==> config.mk <==
export PLATFORM = ihp-sg13g2
export DESIGN_NAME = param_regfile
export DESIGN_NICKNAME = d
export VERILOG_FILES = /design/src/rtl/param_regfile.sv
export SDC_FILE = /design/constraint.sdc
export NUM_CORES = 2
export LEC_CHECK = 0
export BUFFER_PORTS_ARGS = -buffer_cell sg13g2_buf_2
export CORE_ASPECT_RATIO = 1.1
export CORE_MARGIN = 24
export CORE_UTILIZATION = 67
export DETAILED_ROUTE_END_ITERATION = 10
export PLACE_DENSITY = 0.84
export SYNTH_ARGS = -nofsm -noshare
export SYNTH_HDL_FRONTEND = slang
export SYNTH_SLANG_ARGS = --single-unit
==> constraint.sdc <==
create_clock -name clk -period 46.3 [get_ports clk]
set_input_delay 9.26 -clock clk [delete_from_list [all_inputs] [get_ports clk]]
set_output_delay 9.26 -clock clk [all_outputs]
set_load 0.02 [all_outputs]
==> src/rtl/param_regfile.sv <==
// Parametrised 1W/2R register file: optional hard-wired zero register,
// write-to-read forwarding, and combinational or registered read ports.
module param_regfile #(
  parameter int WIDTH    = 32,
  parameter int DEPTH    = 32,
  parameter int ADDR_W   = (DEPTH > 1) ? $clog2(DEPTH) : 1,
  parameter bit ZERO_REG = 1'b1,
  parameter bit BYPASS   = 1'b1,
  parameter bit REG_READ = 1'b0
) (
  input  logic              clk,
  input  logic              rst,
  input  logic              we,
  input  logic [ADDR_W-1:0] waddr,
  input  logic [WIDTH-1:0]  wdata,
  input  logic [ADDR_W-1:0] raddr0,
  input  logic [ADDR_W-1:0] raddr1,
  output logic [WIDTH-1:0]  rdata0,
  output logic [WIDTH-1:0]  rdata1
);

  localparam int NPORT = 2;
  // One extra bit so DEPTH itself is representable for the range compare.
  localparam logic [ADDR_W:0] DEPTH_C = (ADDR_W+1)'(DEPTH);

  logic [DEPTH-1:0][WIDTH-1:0]  mem;
  logic [NPORT-1:0][ADDR_W-1:0] ra;
  logic [NPORT-1:0][WIDTH-1:0]  rd;
  logic                         wr_ok;

  assign ra = {raddr1, raddr0};

  // A legal write also gates the bypass path, so reset and illegal
  // addresses can never leak wdata onto a read port.
  assign wr_ok = we && !rst && ({1'b0, waddr} < DEPTH_C) &&
                 !(ZERO_REG && (waddr == '0));

  always_ff @(posedge clk or posedge rst) begin
    if (rst)        mem        <= '0;
    else if (wr_ok) mem[waddr] <= wdata;
  end

  for (genvar p = 0; p < NPORT; p++) begin : g_port
    logic [WIDTH-1:0] rv;

    always_comb begin
      rv = '0;
      if (({1'b0, ra[p]} < DEPTH_C) && !(ZERO_REG && (ra[p] == '0))) begin
        if (BYPASS && wr_ok && (waddr == ra[p])) rv = wdata;
        else                                      rv = mem[ra[p]];
      end
    end

    if (REG_READ) begin : g_reg
      logic [WIDTH-1:0] q;
      always_ff @(posedge clk or posedge rst) begin
        if (rst) q <= '0;
        else     q <= rv;
      end
      assign rd[p] = q;
    end else begin : g_comb
      assign rd[p] = rv;
    end
  end

  assign rdata0 = rd[0];
  assign rdata1 = rd[1];

endmodule
---- Word level (Yosys, flattened, before mapping) ----
Cells that the tools add are included.
storage, ports and cells
  latch bits .............................. 0
  flip-flop bits (word level) ............. 1,024
  memory bits (read-only) ................. 0
  memory bits (writable) .................. 0
  memories ................................ 0
operators by class
  reductions and logical operators ........ 10
  div/mod/pow operators ................... 0
  add/subtract/negate cells ............... 0
  bitwise logic cells ..................... 0
  multiplexer cells ....................... 11
  $mul .................................... 0
  shift operators ......................... 0
  equality and inequality tests ........... 2
  $lt $le $gt $ge ......................... 4
operator list
  cell                  number
  $bwmux W1024          1
  $bmux W32 S5          2
  $mux W32              7
  $demux W32 S5         1
  $lt A5 B6 Y1 const B  3
  $logic_not A5 Y1      3
  $eq A5 B5 Y1          2
  $ge A5 B1 Y1 const B  1
  $logic_and A1 B1 Y1   5
  $logic_not A1 Y1      2

---- Depth between registers and ports, before layout ----
  depth after elaboration ................. 6
  depth in mapped cells ................... 10
  gate-level depth less buffers ........... 6

---- Worst setup path after synthesis ----
OpenSTA, ideal clock, no wires.
  path type ............................... input to output
  start point ............................. in raddr1[0]
  end point ............................... out rdata1[12]
  data arrival time ....................... 10.274 ns
  cell stages on the path ................. 8
  path slack .............................. 26.766 ns
  path buffers ............................ 4
  path through ............................ buf_8 > buf_8 > buf_8 > buf_4 > mux4_1 > mux2_1 > o21ai_1 > o21ai_1
on the way
  cells in the longest elaborated chain, start to end .. 4
RTL lines
  element                                                                       line    RTL
  start, declared                                                               17      input logic [ADDR_W-1:0] raddr1,
  $bmux W32 S5 / $eq A5 B5 Y1 (equally long branches)                           50, 49
  $mux W32 (implied by the code) / $logic_and A1 B1 Y1 (equally long branches)  50, 49
  $mux W32                                                                      49      if (BYPASS && wr_ok && (waddr == ra[p])) rv = wdata;
  $mux W32 *                                                                    48      if (({1'b0, ra[p]} < DEPTH_C) && !(ZERO_REG && (ra[p] == '0))) begin
  end, declared                                                                 19      output logic [WIDTH-1:0] rdata1
Every way passes the cells marked *; elsewhere a longest branch is shown, timed or not. The select of a mux whose other input is x is not followed.

---- Final worst setup path ----
  start point ............................. in raddr0[0]
  end point ............................... out rdata0[19]
on the way
  cells in the longest elaborated chain, start to end .. 4
RTL lines
  element                                                                       line    RTL
  start, declared                                                               16      input logic [ADDR_W-1:0] raddr0,
  $bmux W32 S5 / $eq A5 B5 Y1 (equally long branches)                           50, 49
  $mux W32 (implied by the code) / $logic_and A1 B1 Y1 (equally long branches)  50, 49
  $mux W32                                                                      49
  $mux W32 *                                                                    48
  end, declared                                                                 18      output logic [WIDTH-1:0] rdata0,
Marked as above.

==> summary.md <==
• 0 — Well-Tap Cells
• 0 ns — setup TNS after final layout
• 3500 nW — reported leakage power
• mem[43]$_DFFE_PP0P_ — Worst Min Path Start
• 418.8 microns — Die X
• 7.064% — Synth-to-Final Area Change
• 6.956% — fraction of final layout cells with drive strength greater than 1
• mem[523]$_DFFE_PP0P_ — endpoint of the most critical register-to-register path
• 52.68% — worst relative slew slack
• 12.85 ns — CP Data Arrival Time
• 4,024 — net count after synthesis
• 2 — max-fanout violation count
• 0 — number of setup buffers added after CTS
• 47.76% — part of the cycle the worst path needs
• finished, violations left — result of the run
• 455.9 microns — vertical die dimension
• built — clock tree from TritonCTS
• 16.57% — global routing usage summed across all routing layers
• 108,500 sq um — final cell area excluding filler cells
• 355,700 microns — global-route wire length before repair
• no — unrepaired setup endpoints after global routing
• 0.41 ns — worst skew pair latency
• 45.79 ns — R2R Setup Slk
• 4,519 — nets
• mem — register with the most flip-flops
• 56.32 microns — per-cell routed wire length
• 0 — remaining antenna violation count after routing
• 173 — number of buffers created by CTS
• 47.95% — share of the synthesized area in the top cell type
• sg13g2_dfrbpq_1 — top_reg_cell synth
• mem x992 — biggest registers after layout
• 0 — fin. max-slew vios
• 0 — endpoints failing setup
• 0 — number of hold violations in the final report
• 0 — cts hold-fix bufs
• 115,100 microns — Metal2 layer wirelength in the final routing
• 2 — worst hold path stage count
• 3,888 — initial DRC count
• 107 — Rows
• 8 — maximum fanout along the worst path
• 3,974 — instance count of the mapped netlist
• 38.82k — vias in the first global route
• output pin — kind of end point of the critical path
• 182,600 microns — hpwl dp
• sg13g2_buf_16 — Root Buffer
• mem[43]$_DFFE_PP0P_ — hold-critical path endpoint
• 101,400 sq um — Post-Syn Area
• 37.04 ns — Crit path required time
• 5 — maximum level of the CTS H-tree
• 191,000 sq um — Die Footprint
• 252,100 microns — Post-Route WL
• 0.5305 — Final Wtd Congestion
• 1 — Worst R2R Path Depth
• mem[523]$_DFFE_PP0P_ — start of the worst register-to-register path
• sg13g2_dfrbpq_1 — post-synth top area cell
• in -> out — startpoint-to-endpoint class of the critical path
• 17 — maximum number of pins on one net before global-route repair
• 8.814 — via count normalized by instance count
• reg -> reg — worst min-delay path class
• sg13g2_dfrbpq_1, sg13g2_mux2_1, sg13g2_mux4_1 — top post-synthesis cells by area
• 0 — max-capacitance violation count
• 21,490 microns — total Metal4 wirelength after detailed routing
• 39.45k — total number of vias
• 114 — I/O Pins
• 0 — gr ovfl total
• 100,500 sq um — Area after DPL
• 113,300 microns — WL Metal3
• 37 — synth unique cells
• 992 — max FFs per register
• 113 — IO buf count
• 992 — Synth Register Bits
• primary input — Critical Path Start Type
• 0.3793 mV — worst supply voltage drop on vdd
• 22.11 ns — shortest clock period the worst path allows after layout
• 45.22 MHz — Fmax
• 1.187 ns — slew of the pin with the lowest slew margin
• 4 — Max clock buf depth
• 0 ns — worst-case clock skew
• 47.95% — sequential cell area fraction in the yosys report
• 0 — initial antenna violation count
• 22.74 nW/um^2 — Cell Pwr Density
• 1 — Yosys warning count
• 25.50 sq um — average cell area after synthesis
• 992 — total clock sinks
• 0.02 ns — clock transition at the register clock pins on the worst setup and hold paths after CTS
• 0 — DRC errors left
• 149,900 sq um — area of the core
• 0 — quantity of gates resized following cts
• fanout limit — failing checks
• 67.63% — initial cell density of the core
• 5 — DRT Pass-1 Iters
## cells in the mapped netlist (3+ instances only)
cell and count:
sg13g2_nand2b_1 71, sg13g2_nor4_1 32, sg13g2_and3_1 4, sg13g2_or2_1 46, sg13g2_a21oi_1 50, sg13g2_nand2_1 74
sg13g2_nor2_1 159, sg13g2_mux4_1 427, sg13g2_a21o_1 35, sg13g2_nor2b_1 23, sg13g2_nor2_2 5, sg13g2_nor2b_2 3
sg13g2_nand3b_1 8, sg13g2_buf_2 69, sg13g2_a22oi_1 39, sg13g2_and2_1 33, sg13g2_buf_1 152, sg13g2_dfrbpq_1 992
sg13g2_nand3_1 11, sg13g2_mux2_1 1132, sg13g2_nor4_2 8, sg13g2_o21ai_1 163, sg13g2_inv_1 9, sg13g2_a221oi_1 85
sg13g2_nand4_1 8, sg13g2_buf_4 141, sg13g2_buf_8 137, sg13g2_nor3_1 40, sg13g2_xor2_1 7
## cell families (layout without fill, tap and decap cells)
| group | Yosys count | after routing | share of synthesized area [%] |
|---|---|---|---|
| multiplexers | 1559 | 1559 | 36.32 |
| flip-flops | 992 | 992 | 47.95 |
| AND/OR/NAND/NOR | 531 | 531 | 4.604 |
| buffers and inverters | 511 | 1008 | 7.021 |
| AO/OA/AOI/OAI | 372 | 372 | 3.980 |
| XOR/XNOR | 9 | 9 | 0.1289 |
| other | 0 | 5 | 0 |
## cell usage in the layout, fill, tap and decap left out, drive strengths merged
| cell | count |
|---|---|
| a21o | 35 |
| a21oi | 50 |
| a221oi | 85 |
| a22oi | 39 |
| and2 | 33 |
| and3 | 4 |
| and4 | 1 |
| antennanp | 5 |
| buf | 997 |
| dfrbpq | 992 |
| inv | 11 |
| mux2 | 1132 |
| mux4 | 427 |
| nand2 | 74 |
| nand2b | 72 |
| nand3 | 11 |
| nand3b | 8 |
| nand4 | 8 |
| nor2 | 164 |
| nor2b | 26 |
| nor3 | 42 |
| nor4 | 40 |
| o21ai | 163 |
| or2 | 46 |
| or3 | 1 |
| or4 | 1 |
| xnor2 | 2 |
| xor2 | 7 |
## layer usage
metal,GRT usage [%],part of all wire (%),vias up
Metal4,2.040,8.5,154
Metal3,26.73,45,2403
Metal5,0.3247,0.88,-
Metal1,-,-,17200
Metal2,38.43,46,19690
## cell type report
cell class,count,area [sq um]
diodes,5,27.22
clock buffers,177,8029
fillers,5492,41360
inverters,11,63.50
multi-input cells,2471,45640
flip-flops and latches,992,48600
repair buffers,820,6156
## per-stage QoR
stage	util [%]	total power, mW	setup slack, ns	hold WS [ns]	std cells
final	72.40	2.468	24.19	0.3101	4476
after global routing	72.38	2.508	24.08	0.3287	4471
after CTS	72.38	2.449	24.33	0.3043	4471
after detailed placement	67.03	1.629	24.34	0.2921	4294
after global placement	67.03	1.620	24.42	0.2821	4294
after floorplan	-	1.633	20.22	0.2718	3974
## worst max-delay path by stage
stage,startpoint,endpoint,slack (ns),depth (start not counted)
after floorplan,rst,mem[1000]$_DFFE_PP0P_,20.22,1
after global placement,raddr0[0],rdata0[19],24.42,15
after detailed placement,raddr0[0],rdata0[19],24.34,15
after CTS,raddr0[0],rdata0[19],24.33,15
after global routing,raddr0[0],rdata0[19],24.08,15
final,raddr0[0],rdata0[19],24.19,15
## power breakdown
group / internal [mW] / total [mW] / switching, mW
Clock: 0.556 / 0.833 / 0.274
Combinational: 0.150 / 0.263 / 0.113
Sequential: 1.31 / 1.37 / 0.0617
Total: 2.02 / 2.47 / 0.449
## worst max-delay path, cell delays in order
cell and delay [ns]:
sg13g2_buf_2 0.07, sg13g2_buf_1 0.30, sg13g2_buf_1 0.36, sg13g2_buf_1 0.32
sg13g2_buf_1 0.24, sg13g2_buf_1 0.33, sg13g2_buf_1 0.32, sg13g2_buf_1 0.30
sg13g2_buf_1 0.35, sg13g2_mux4_1 0.25, sg13g2_or2_1 0.07, sg13g2_a21oi_1 0.07
sg13g2_nor4_1 0.29, sg13g2_a21o_1 0.19, sg13g2_buf_2 0.11
No activity file was read; power rests on OpenSTA's default activity.
